<file path="src/rtl/motor_driver_pkg.sv">
// Shared encodings for the motor H-bridge driver and the main control FSM.
// State and command values must match on both sides of the mo/mp interface.
package motor_driver_pkg;

    typedef enum logic [1:0] {
        ST_IDLE = 2'd0,
        ST_RAMP = 2'd1,
        ST_RUN  = 2'd2,
        ST_DEAD = 2'd3
    } state_t;

    localparam logic [1:0] MO_STOP = 2'b00;
    localparam logic [1:0] MO_A    = 2'b01;
    localparam logic [1:0] MO_B    = 2'b10;
    localparam logic [1:0] MO_BAD  = 2'b11;

    function automatic logic is_drive(input logic [1:0] c);
        return (c == MO_A) || (c == MO_B);
    endfunction

endpackage

</file>
<file path="src/rtl/pwm_gen.sv">
// Free-running PWM counter with a duty comparator.
// The pwm output is high while the counter is below the duty value.
module pwm_gen #(
    parameter int PWM_BITS = 4
) (
    input  logic                clk,
    input  logic                reset,
    input  logic [PWM_BITS-1:0] i_duty,
    output logic                o_pwm
);

    logic [PWM_BITS-1:0] r_cnt;

    always_ff @(posedge clk or negedge reset) begin
        if (!reset) begin
            r_cnt <= '0;
        end else begin
            r_cnt <= r_cnt + 1'b1;
        end
    end

    assign o_pwm = (r_cnt < i_duty);

endmodule

</file>
<file path="src/rtl/motor_driver.sv">
// H-bridge driver: soft-start ramp, dead time on stop/reverse, sticky fault.
// Leg outputs are registered and gated by the next state so DEAD is all-off.
module motor_driver
    import motor_driver_pkg::*;
#(
    parameter int PWM_BITS      = 4,
    parameter int RAMP_STEP_CYC = 16,
    parameter int DEAD_CYC      = 4
) (
    input  logic       clk,
    input  logic       reset,
    input  logic [1:0] mo,
    input  logic       mp,
    output logic       in1,
    output logic       in2,
    output logic       busy,
    output logic       fault
);

    localparam int SW = (RAMP_STEP_CYC > 1) ? $clog2(RAMP_STEP_CYC) : 1;
    localparam int DW = (DEAD_CYC > 1) ? $clog2(DEAD_CYC) : 1;
    localparam logic [PWM_BITS-1:0] DUTY_MAX  = '1;
    localparam logic [SW-1:0]       STEP_LAST = SW'(RAMP_STEP_CYC - 1);
    localparam logic [DW-1:0]       DEAD_LOAD = DW'(DEAD_CYC - 1);

    state_t              r_state, w_state_nxt;
    logic [1:0]          r_dir, w_dir_nxt;
    logic [PWM_BITS-1:0] r_duty, w_duty_nxt;
    logic [SW-1:0]       r_step, w_step_nxt;
    logic [DW-1:0]       r_dead, w_dead_nxt;
    logic                r_in1, r_in2, r_fault;
    logic [1:0]          w_cmd;
    logic                w_pwm, w_drive, w_in1_nxt, w_in2_nxt;

    assign w_cmd = mp ? mo : MO_STOP;

    pwm_gen #(
        .PWM_BITS (PWM_BITS)
    ) u_pwm (
        .clk    (clk),
        .reset  (reset),
        .i_duty (r_duty),
        .o_pwm  (w_pwm)
    );

    always_ff @(posedge clk or negedge reset) begin
        if (!reset) begin
            r_state <= ST_IDLE;
            r_dir   <= MO_STOP;
            r_duty  <= '0;
            r_step  <= '0;
            r_dead  <= '0;
            r_in1   <= 1'b0;
            r_in2   <= 1'b0;
            r_fault <= 1'b0;
        end else begin
            r_state <= w_state_nxt;
            r_dir   <= w_dir_nxt;
            r_duty  <= w_duty_nxt;
            r_step  <= w_step_nxt;
            r_dead  <= w_dead_nxt;
            r_in1   <= w_in1_nxt;
            r_in2   <= w_in2_nxt;
            r_fault <= r_fault | (mp & (mo == MO_BAD));
        end
    end

    always_comb begin
        w_state_nxt = r_state;
        w_dir_nxt   = r_dir;
        w_duty_nxt  = r_duty;
        w_step_nxt  = r_step;
        w_dead_nxt  = r_dead;
        unique case (r_state)
            ST_IDLE: begin
                if (is_drive(w_cmd)) begin
                    w_state_nxt = ST_RAMP;
                    w_dir_nxt   = w_cmd;
                    w_duty_nxt  = '0;
                    w_step_nxt  = '0;
                end
            end
            ST_RAMP, ST_RUN: begin
                if (w_cmd != r_dir) begin
                    w_state_nxt = ST_DEAD;
                    w_dead_nxt  = DEAD_LOAD;
                    w_duty_nxt  = '0;
                    w_step_nxt  = '0;
                end else if (r_state == ST_RAMP) begin
                    if (r_step == STEP_LAST) begin
                        w_step_nxt = '0;
                        w_duty_nxt = r_duty + 1'b1;
                        if (r_duty == DUTY_MAX - 1'b1) begin
                            w_state_nxt = ST_RUN;
                        end
                    end else begin
                        w_step_nxt = r_step + 1'b1;
                    end
                end
            end
            ST_DEAD: begin
                // Only the command seen at expiry matters; changes never reload.
                if (r_dead == '0) begin
                    if (is_drive(w_cmd)) begin
                        w_state_nxt = ST_RAMP;
                        w_dir_nxt   = w_cmd;
                        w_duty_nxt  = '0;
                        w_step_nxt  = '0;
                    end else begin
                        w_state_nxt = ST_IDLE;
                    end
                end else begin
                    w_dead_nxt = r_dead - 1'b1;
                end
            end
            default: w_state_nxt = ST_IDLE;
        endcase
    end

    always_comb begin
        busy      = (r_state != ST_IDLE);
        w_drive   = (w_state_nxt == ST_RAMP) || (w_state_nxt == ST_RUN);
        w_in1_nxt = w_pwm & w_drive & (w_dir_nxt == MO_A);
        w_in2_nxt = w_pwm & w_drive & (w_dir_nxt == MO_B);
    end

    assign in1   = r_in1;
    assign in2   = r_in2;
    assign fault = r_fault;

endmodule

</file>
<file path="config.mk">
export PLATFORM = asap7
export DESIGN_NAME = motor_driver
export DESIGN_NICKNAME = d
export VERILOG_FILES = /design/src/rtl/motor_driver_pkg.sv /design/src/rtl/pwm_gen.sv /design/src/rtl/motor_driver.sv
export SDC_FILE = /design/constraint.sdc
export NUM_CORES = 1
export LEC_CHECK = 0
export ABC_CLOCK_PERIOD_IN_PS = 260
export BUFFER_PORTS_ARGS = -buffer_cell BUFx3_ASAP7_75t_R
export CORE_UTILIZATION = 40
export CORNER = BC
export CTS_CLUSTER_DIAMETER = 20
export DETAILED_ROUTE_END_ITERATION = 6
export PLACE_DENSITY = 0.59
export SETUP_SLACK_MARGIN = 50.0
export SLEW_MARGIN = 30
export SYNTH_ARGS = -nofsm -noshare
export SYNTH_HDL_FRONTEND = slang
export SYNTH_SLANG_ARGS = --single-unit
</file>
<file path="constraint.sdc">
# times in ps, capacitances in fF
create_clock -name clk -period 260 [get_ports clk]
set_clock_uncertainty 10 [all_clocks]
set_input_delay 39 -clock clk [delete_from_list [all_inputs] [get_ports clk]]
set_output_delay 39 -clock clk [all_outputs]
set_load 5 [all_outputs]
</file>
==> results of run 1 <==
timing repair:
item	in CTS	in global routing
endpoints found under the hold margin	21	0
endpoints found under the setup margin	6	7
pin swaps	1	0
setup buffers	6	2
resized for setup	0	2
hold buffers	1	0
power by group:
group          switching (µW)  internal [µW]  leakage [µW]  total (µW)
clock                    36.8           20.6      0.000174        57.4
combinational             153            133        0.0108         286
sequential               13.6            108       0.00229         122
total                     203            261        0.0133         465
flip-flops by register name (all words and copies together) (netlist names):
register,cells
fault,1
in1,1
u_pwm.r_cnt,4
r_duty,4
r_step,4
r_dead,2
r_state,2
r_dir,2
in2,1
path summary, 6_finish.rpt:
check                      slack (ps)         to  startpoint  depth (start not counted)
hold / removal                      4  r_dead[0]       reset                          2
hold reg to reg                    28      fault       fault                          1
setup reg to reg                   51  r_duty[3]   r_step[1]                          5
min in group clk                   15      fault       mo[1]                          3
setup / recovery                   51  r_duty[3]   r_step[1]                          5
max in group asynchronous         220      fault       reset                          2
cells by family (layout without fill, tap and decap cells):
family                 Yosys count  after routing  share of synthesized area
other                            1             21                    0.00207
buffers and inverters           26             42                     0.0779
XOR/XNOR                         6              6                     0.0476
AND/OR/NAND/NOR                 56             56                      0.274
flip-flops                      21             21                      0.377
AO/OA/AOI/OAI                   36             36                      0.221
worst max-delay path, delay by kind of cell (launching register included):
kind | cells | cell delay, ps
compound gates | 1 | 17
simple gates | 4 | 106
flops | 1 | 62
through the flow:
stage	std cells	area, µm²	hold slack [ps]	setup slack, ps
detailed placement	221	23.5	28.0	48.0
global route	234	24.8	3.99	46.2
CTS	232	24.5	5.17	49.4
global placement	221	23.5	27.4	48.8
floorplan	166	22.0	12.1	58.2
finish	234	24.8	4.39	51.3
Yosys cell counts, drive strengths merged (2+ instances only):
library cell / instances
AND2: 6
AND3: 7
AND4: 3
AND5: 4
AO21: 7
AO221: 3
AO31: 2
AOI21: 3
BUF: 5
DFFASRHQN: 21
INV: 21
NAND2: 7
NAND3: 2
NOR2: 7
OA21: 4
OA22: 5
OAI21: 4
OAI22: 5
OR2: 7
OR3: 7
OR4: 3
OR5: 2
XOR2: 5
cell type report:
class,count,area (µm²),area share
Tap cell,52,1.52,0.0612
Clock buffer,4,0.292,0.0118
Inverter,21,0.933,0.0377
Sequential cell,21,7.96,0.321
Multi-Input combinational cell,98,11.5,0.464
Tie cell,21,0.919,0.0371
Timing Repair Buffer,17,1.65,0.0665
routing by layer:
metal / share of wire / wire (µm) / vias to the layer above
M3: 0.54 / 191 / 61
M2: 0.38 / 134 / 791
M4: 0.062 / 22 / 9
M7: 0 / 0 / -
M1: - / - / 561
M5: 0.022 / 8 / 0
M6: 0 / 0 / 0
==> impl_metrics.py, run 1 <==
metrics = {
    "outcome": {
        "status": "finished clean",
    },
    "worst_setup_path": {
        "worstPathCellList": "OR5x1, OR2x6, NOR2x2, AND5x1, AO221x2",
        "cp-start-kind": "flip-flop",
        "slowest_stage": "DFFASRHQNx1",
        "worstPathRequired_ps": 272,
        "worst_ep_arrival_time_ps": 220,
        "worstSetupEndpointType": "flip-flop",
        "max_stage_delay_ps": 62,
        "critPathKind": "flip-flop to flip-flop",
        "worstPathMaxFanout": 7,
    },
    "detailed_routing": {
        "drt_iter0_markers": 23,
        "wl_um": 357,
        "firstDrtPassIters": 2,
        "drc_errors": 0,
        "detail-route-antenna-nets": 0,
        "viasPerCell": 6.08,
        "wire_per_inst_um": 1.53,
        "vias": 1422,
    },
    "yosys": {
        "yosys-top-cells-area": "DFFASRHQNx1 38%, INVx1 4.3%, BUFx6f 3.4%, OA22x2 3.4%, OAI22x1 3.4%",
        "synth_top_area_frac": 0.377,
        "synth_ff_type": "DFFASRHQNx1",
        "async_flop_share": 1.00,
        "synth_seq_area_share": 0.377,
        "synth_top_cell_by_area": "DFFASRHQNx1",
        "synth_area_um2": 21.1,
        "avgSynthCellArea_um2": 0.145,
        "ys_ff_latch": 21,
        "synth.distinct_cells": 36,
        "synth-warning-count": 1,
        "syn-instance-count": 146,
    },
    "floorplan": {
        "coreArea_um2": 50.8,
        "fp-row-count": 26,
        "die_h_um": 9.27,
        "die_area_um2": 85.9,
        "pin_count": 9,
        "die_w_um": 9.27,
        "start_util": 0.416,
    },
    "clock_tree": {
        "clockBufferDepth": 2,
        "h-tree-depth": 1,
        "cts_tree": "done",
        "path_clk_slew_ps": 27,
        "clk_latency_ps": 35,
        "cts_buffers": 3,
        "cts_root_buf": "BUFx2",
        "cts_num_sinks": 21,
    },
    "layout": {
        "area_growth_pct": 17.2,
        "fin_util": 0.488,
        "antennaDiodeCount": 0,
        "fill_cells": 274,
        "drive_gt1_frac": 0.308,
        "nNetsFinal": 188,
        "layout_common_cells": "21 x DFFASRHQNx1, 21 x TIEHIx1, 20 x INVx1, 13 x BUFx3",
    },
    "global_routing": {
        "grt_util_m4": 0.0127,
        "grt_pass1_vias": 1310,
        "use_m3": 0.118,
        "m2_usage": 0.115,
        "overflow": 0,
        "grtUsageTotal": 0.0541,
        "grt_first_pass_wirelength_um": 596,
        "grt.busiest_layer": "M3",
        "grt_max_degree": 22,
    },
    "sta": {
        "worstMarginPinSlew_ps": 49.6,
        "setup_tns_ps": 0,
        "rsz0062_at_grt": "true",
        "fin_crit_sh": 0.803,
        "finalHoldViolations": 0,
        "max_freq_mhz": 4790,
        "period_minus_slack_ps": 209,
        "finalMaxSlewViolations": 0,
        "setup_viol": 0,
        "max_slew_margin": 0.845,
    },
    "run": {
        "drv_cap": 0,
    },
    "power_and_ir_drop": {
        "vdd_drop_max_v": 0.00397,
        "p_leak_uw": 0.0133,
        "cellPowerDensity_mw_per_mm2": 18800,
        "finalPower_uw": 465,
    },
    "placement": {
        "numPortBuffers": 8,
        "hpwl_um": 275,
        "routabilityCongestion": 0.495,
    },
    "hold_path": {
        "hold_class": "input port to async pin",
    },
}
No activity file was read; power rests on OpenSTA's default activity.
==> run 2, diff against run 1 <==
--- a/config.mk
+++ b/config.mk
@@ -5,13 +5,13 @@
 export SDC_FILE = /design/constraint.sdc
 export NUM_CORES = 1
 export LEC_CHECK = 0
-export ABC_CLOCK_PERIOD_IN_PS = 260
+export ABC_CLOCK_PERIOD_IN_PS = 185
 export BUFFER_PORTS_ARGS = -buffer_cell BUFx3_ASAP7_75t_R
 export CORE_UTILIZATION = 40
 export CORNER = BC
 export CTS_CLUSTER_DIAMETER = 20
 export DETAILED_ROUTE_END_ITERATION = 6
-export PLACE_DENSITY = 0.59
+export PLACE_DENSITY = 0.61
 export SETUP_SLACK_MARGIN = 50.0
 export SLEW_MARGIN = 30
 export SYNTH_ARGS = -nofsm -noshare
==> constraint.sdc (replaced) <==
# times in ps, capacitances in fF
create_clock -name clk -period 185 [get_ports clk]
set_clock_uncertainty 10 [all_clocks]
set_input_delay 27.75 -clock clk [delete_from_list [all_inputs] [get_ports clk]]
set_output_delay 27.75 -clock clk [all_outputs]
set_load 5 [all_outputs]
==> run 2 against run 1 <==
  * The flow now finishes with violations (setup timing)
  * Final area grew 13%
  * Non-clock buffer count grew 31
  * Sequential power grew 39%
  * Power grew 65%
  * Core utilization grew 6.3 points
  * First-iteration DRC count shrank 30%
  * Maximum frequency grew 7.1%
  * Hold slack gained 4.9 ps
  * Worst setup slack lost 61 ps
  * Final cell count grew 13%
  * Flip-flop and latch count is the same
  * Die area is the same
  * Largest power group unchanged
==> impl_metrics.py, run 2 (synthesized netlist as in run 1, its figures left out) <==
metrics = {
    "outcome": {
        "status": "finished with violations",
        "violations": "setup timing",
    },
    "detailed_routing": {
        "drc_errors": 0,
        "wl_um": 387,
        "viasPerCell": 5.99,
        "drt_iter0_markers": 16,
        "wire_per_inst_um": 1.46,
        "detail-route-antenna-nets": 0,
        "vias": 1587,
        "firstDrtPassIters": 2,
    },
    "layout": {
        "layout_common_cells": "41 x BUFx3, 21 x DFFASRHQNx1, 21 x TIEHIx1, 18 x INVx1, 7 x NAND2x1",
        "nNetsFinal": 219,
        "drive_gt1_frac": 0.432,
        "antennaDiodeCount": 0,
        "fin_util": 0.551,
        "area_growth_pct": 32.3,
        "reg.largest.list": "r_duty x4, r_step x4, u_pwm.r_cnt x4",
        "layout.cells.most_common": "BUFx3",
    },
    "sta": {
        "max_freq_mhz": 5130,
        "setup_viol": 10,
        "worstMarginPinSlew_ps": 69.0,
        "max_slew_margin": 0.784,
        "layout_setup_ws_ps": -9.88,
        "finalHoldViolations": 0,
        "hold-worst-slack_ps": 9.28,
        "period_minus_slack_ps": 195,
        "fin_crit_sh": 1.05,
        "rsz0062_at_grt": "true",
        "finalMaxSlewViolations": 0,
    },
    "worst_setup_path": {
        "max_stage_delay_ps": 46,
        "crit_family": "simple AND/OR/NAND/NOR gates",
        "worstPathCellList": "BUFx6f, XOR2x1, AND4x1, OR3x4, AND5x1, AO221x2",
        "worst_ep_arrival_time_ps": 208,
        "worstPathRequired_ps": 198,
        "worstSetupEndpointType": "flip-flop",
        "ff2ff_setup_slack_ps": -10,
        "path_buf_inv": 1,
        "worstPathMaxFanout": 5,
        "slowest_stage": "DFFASRHQNx1",
        "critPathKind": "flip-flop to flip-flop",
        "cp-start-kind": "flip-flop",
    },
    "clock_tree": {
        "cts_num_sinks": 21,
        "path_clk_slew_ps": 28,
        "cts_buffers": 3,
        "clockBufferDepth": 2,
        "clk_latency_ps": 36,
        "cts_root_buf": "BUFx2",
        "cts_tree": "done",
        "h-tree-depth": 1,
    },
    "power_and_ir_drop": {
        "p_clk_frac": 0.149,
        "switching_power_uw": 305,
        "p_leak_uw": 0.0173,
        "internal-power_uw": 462,
        "vdd_drop_max_v": 0.00639,
        "comb_power_share": 0.631,
        "switching_share": 0.398,
        "cellPowerDensity_mw_per_mm2": 27400,
        "seqPwrFrac": 0.220,
    },
    "placement": {
        "numPortBuffers": 8,
        "routabilityCongestion": 0.521,
        "hpwl_um": 289,
    },
    "floorplan": {
        "fp-row-count": 26,
        "start_util": 0.416,
        "pin_count": 9,
        "coreArea_um2": 50.8,
        "die_h_um": 9.27,
        "die_area_um2": 85.9,
        "die_w_um": 9.27,
    },
    "global_routing": {
        "overflow": 0,
        "grt_pass1_vias": 1510,
        "grt_first_pass_wirelength_um": 670,
        "grt_max_degree": 22,
        "grtUsageTotal": 0.0589,
    },
    "hold_path": {
        "hold_class": "input port to async pin",
    },
    "run": {
        "drv_cap": 0,
    },
}
run 2: cell type report:
type	instances	area (µm²)
multi-input combinational	98	11.7
clock buffer	4	0.452
sequential	21	7.96
tie	21	0.919
fill	274	22.8
inverter	21	0.977
timing repair buffer	48	4.43
tap	52	1.52
run 2: power groups by stage:
stage / clock network (µW) / registers (µW) / logic [µW]
after global placement: 0 / 175 / 423
after detailed placement: 0 / 176 / 424
after floorplan: 0 / 181 / 334
after global routing: 120 / 170 / 501
after CTS: 117 / 169 / 481
final: 114 / 169 / 484
run 2: routing by layer:
metal	vias to the layer above	track usage	part of all wire	wire length (µm)
M1	622	-	-	-
M2	879	0.130	0.40	153
M3	76	0.123	0.51	199
M4	10	0.0146	0.062	24
M5	0	0.0168	0.026	10
M6	0	0	0	0
M7	-	0	0	0
run 2: worst paths after layout:
kind | end | cells after the start | start
hold reg to reg | fault | 2 | fault
max in group asynchronous | in2 | 3 | reset
hold / removal | r_step[2] | 3 | reset
setup / recovery | r_duty[3] | 6 | r_dir[1]
setup reg to reg | r_duty[3] | 6 | r_dir[1]
min in group clk | fault | 4 | mp
run 2: worst reg2reg max path: stages (launching register included):
cell and delay (ps):
DFFASRHQNx1 46, BUFx6f 17, XOR2x1 15, AND4x1 26
OR3x4 21, AND5x1 30, AO221x2 17
run 2: metrics by stage:
| step | worst slack (ps) | total power, µW | cells | area [µm²] | setup TNS (ps) |
|---|---|---|---|---|---|
| 2_1_floorplan | -10.9 | 515 | 166 | 22.2 | -45.0 |
| 3_3_place_gp | -6.83 | 597 | 247 | 26.1 | -36.9 |
| 3_5_place_dp | -9.97 | 599 | 247 | 26.1 | -51.2 |
| 4_1_cts | -8.68 | 767 | 265 | 27.9 | -51.3 |
| 5_1_grt | -12.8 | 792 | 265 | 28.0 | -107 |
| 6_report | -9.88 | 767 | 265 | 28.0 | -56.5 |
run 2: what timing repair did:
action	in CTS	in global routing
hold buffers	2	0
endpoints found under the setup margin	21	21
setup buffers	12	0
gates resized for setup	8	1
pin swaps	23	5
endpoints found under the hold margin	21	0
==> run 3, diff against run 2 <==
--- a/config.mk
+++ b/config.mk
@@ -11,7 +11,6 @@
 export CORNER = BC
 export CTS_CLUSTER_DIAMETER = 20
 export DETAILED_ROUTE_END_ITERATION = 6
-export PLACE_DENSITY = 0.61
 export SETUP_SLACK_MARGIN = 50.0
 export SLEW_MARGIN = 30
 export SYNTH_ARGS = -nofsm -noshare
==> run 3 against run 2 <==
  * The run still ends with setup timing unresolved
  * Die area stayed put
  * Register-to-register slack hardly changed
  * Flip-flop and latch count did not move
  * Critical path type unchanged
  * Largest cell class unchanged
  * Largest power group unchanged
  * Highest routed layer unchanged
==> impl_metrics.py, run 3 (synthesized netlist as in run 1, its figures left out) <==
metrics = {
    "global_routing": {
        "grt_util_m4": 0.0137,
        "m2_usage": 0.137,
        "use_m3": 0.118,
        "grt_pass1_vias": 1518,
        "overflow": 0,
        "grt_first_pass_wirelength_um": 661,
        "grt.busiest_layer": "M2",
        "grtUsageTotal": 0.0586,
        "grt_max_degree": 22,
    },
    "clock_tree": {
        "h-tree-depth": 1,
        "clockBufferDepth": 2,
        "path_clk_slew_ps": 29,
        "cts_buffers": 3,
        "clk_latency_ps": 36,
        "cts_root_buf": "BUFx2",
        "cts_num_sinks": 21,
        "cts_tree": "done",
    },
    "worst_setup_path": {
        "max_stage_delay_ps": 59,
        "worstPathRequired_ps": 199,
        "critPathKind": "flip-flop to flip-flop",
        "worst_ep_arrival_time_ps": 210,
        "cp-start-kind": "flip-flop",
        "worstPathMaxFanout": 5,
        "slowest_stage": "DFFASRHQNx1",
        "worstSetupEndpointType": "flip-flop",
        "worstPathCellList": "BUFx3, XOR2x2, OA31x2, OR2x2, AND4x1",
        "reg2reg_depth": 5,
    },
    "detailed_routing": {
        "m3_length_um": 196,
        "wl_m2_um": 160,
        "drc_errors": 0,
        "vias": 1610,
        "wl_um": 392,
        "wl_m4_um": 26,
        "wire_per_inst_um": 1.46,
        "firstDrtPassIters": 3,
        "detail-route-antenna-nets": 0,
        "drt_iter0_markers": 10,
        "viasPerCell": 5.99,
    },
    "layout": {
        "antennaDiodeCount": 0,
        "nNetsFinal": 223,
        "fin_util": 0.555,
        "fill_cells": 278,
        "layout_common_cells": "45 x BUFx3, 21 x DFFASRHQNx1, 21 x TIEHIx1, 17 x INVx1, 7 x NAND2x1",
        "reg.largest.list": "r_duty x4, r_step x4, u_pwm.r_cnt x4",
        "area_growth_pct": 33.4,
        "drive_gt1_frac": 0.452,
        "layout.cells.most_common": "BUFx3",
    },
    "sta": {
        "hold-worst-slack_ps": 8.37,
        "setup_tns_ps": -71.9,
        "finalHoldViolations": 0,
        "finalMaxSlewViolations": 0,
        "fin_crit_sh": 1.06,
        "setup_viol": 11,
        "max_freq_mhz": 5120,
        "max_slew_margin": 0.786,
        "layout_setup_ws_ps": -10.4,
        "rsz0062_at_grt": "true",
        "period_minus_slack_ps": 195,
        "worstMarginPinSlew_ps": 68.6,
    },
    "floorplan": {
        "die_w_um": 9.27,
        "fp-row-count": 26,
        "coreArea_um2": 50.8,
        "die_area_um2": 85.9,
        "start_util": 0.416,
        "die_h_um": 9.27,
        "pin_count": 9,
    },
    "placement": {
        "routabilityCongestion": 0.500,
        "place_ws_ps": -8.69,
        "numPortBuffers": 8,
        "hpwl_um": 295,
    },
    "outcome": {
        "violations": "setup timing",
        "status": "finished with violations",
    },
    "power_and_ir_drop": {
        "p_leak_uw": 0.0177,
        "vdd_drop_max_v": 0.00539,
        "finalPower_uw": 745,
        "cellPowerDensity_mw_per_mm2": 26400,
    },
    "run": {
        "drv_cap": 0,
    },
    "hold_path": {
        "hold_class": "input port to async pin",
    },
}
[run 3: changes by cell type in the layout (fill, tap and decap cells not counted), sizes merged]
| cell | delta |
|---|---|
| BUF | +4 |
[run 3: worst paths after layout]
check | startpoint | to | slack [ps]
max | r_state[0] | in2 | -10
min | reset | fault | 8
max reg2reg | r_state[0] | in2 | -10
min reg2reg | r_dead[0] | r_dead[0] | 40
max in group asynchronous | reset | r_step[3] | 138
min in group clk | mp | r_state[0] | 12
[run 3: area by class of cell]
| type | count | area, µm² | share of cell area |
|---|---|---|---|
| repair buffers | 52 | 4.81 | 0.171 |
| inverters | 21 | 0.991 | 0.0351 |
| well taps | 52 | 1.52 | 0.0537 |
| tie cells | 21 | 0.919 | 0.0326 |
| clock buffers | 4 | 0.292 | 0.0103 |
| multi-input cells | 98 | 11.7 | 0.416 |
| flip-flops and latches | 21 | 7.96 | 0.282 |
[run 3: through the flow]
| step | cells | instance area, µm² |
|---|---|---|
| after floorplan | 166 | 22.2 |
| after global placement | 252 | 26.5 |
| after detailed placement | 252 | 26.5 |
| after CTS | 265 | 27.8 |
| after global routing | 269 | 28.2 |
| final | 269 | 28.2 |
[run 3: report_power, final]
group | switching, µW | internal (µW) | leakage, µW
sequential | 17.6 | 152 | 0.00229
combinational | 234 | 260 | 0.0152
clock | 53.1 | 29.0 | 0.000174
total | 305 | 441 | 0.0177
[run 3: what timing repair did]
action,in CTS,in global routing
resized for setup,8,3
gates cloned,0,0
hold endpoints to repair,21,0
setup buffers,7,4
endpoints found under the setup margin,21,21
pin swaps,13,11
hold buffers,2,0
[run 3: worst max-delay path, delay by kind of cell, from the launching register on]
kind,cells,cell delay [ps]
xor+xnor,1,24
flops,1,59
compound gates,1,27
buf+inv,1,22
simple gates,2,41
[run 3: per-layer routing]
| metal | share of wire | vias to the layer above |
|---|---|---|
| M1 | - | 632 |
| M2 | 0.41 | 897 |
| M3 | 0.50 | 73 |
| M4 | 0.066 | 8 |
| M5 | 0.023 | 0 |
| M6 | 0 | 0 |
| M7 | 0 | - |
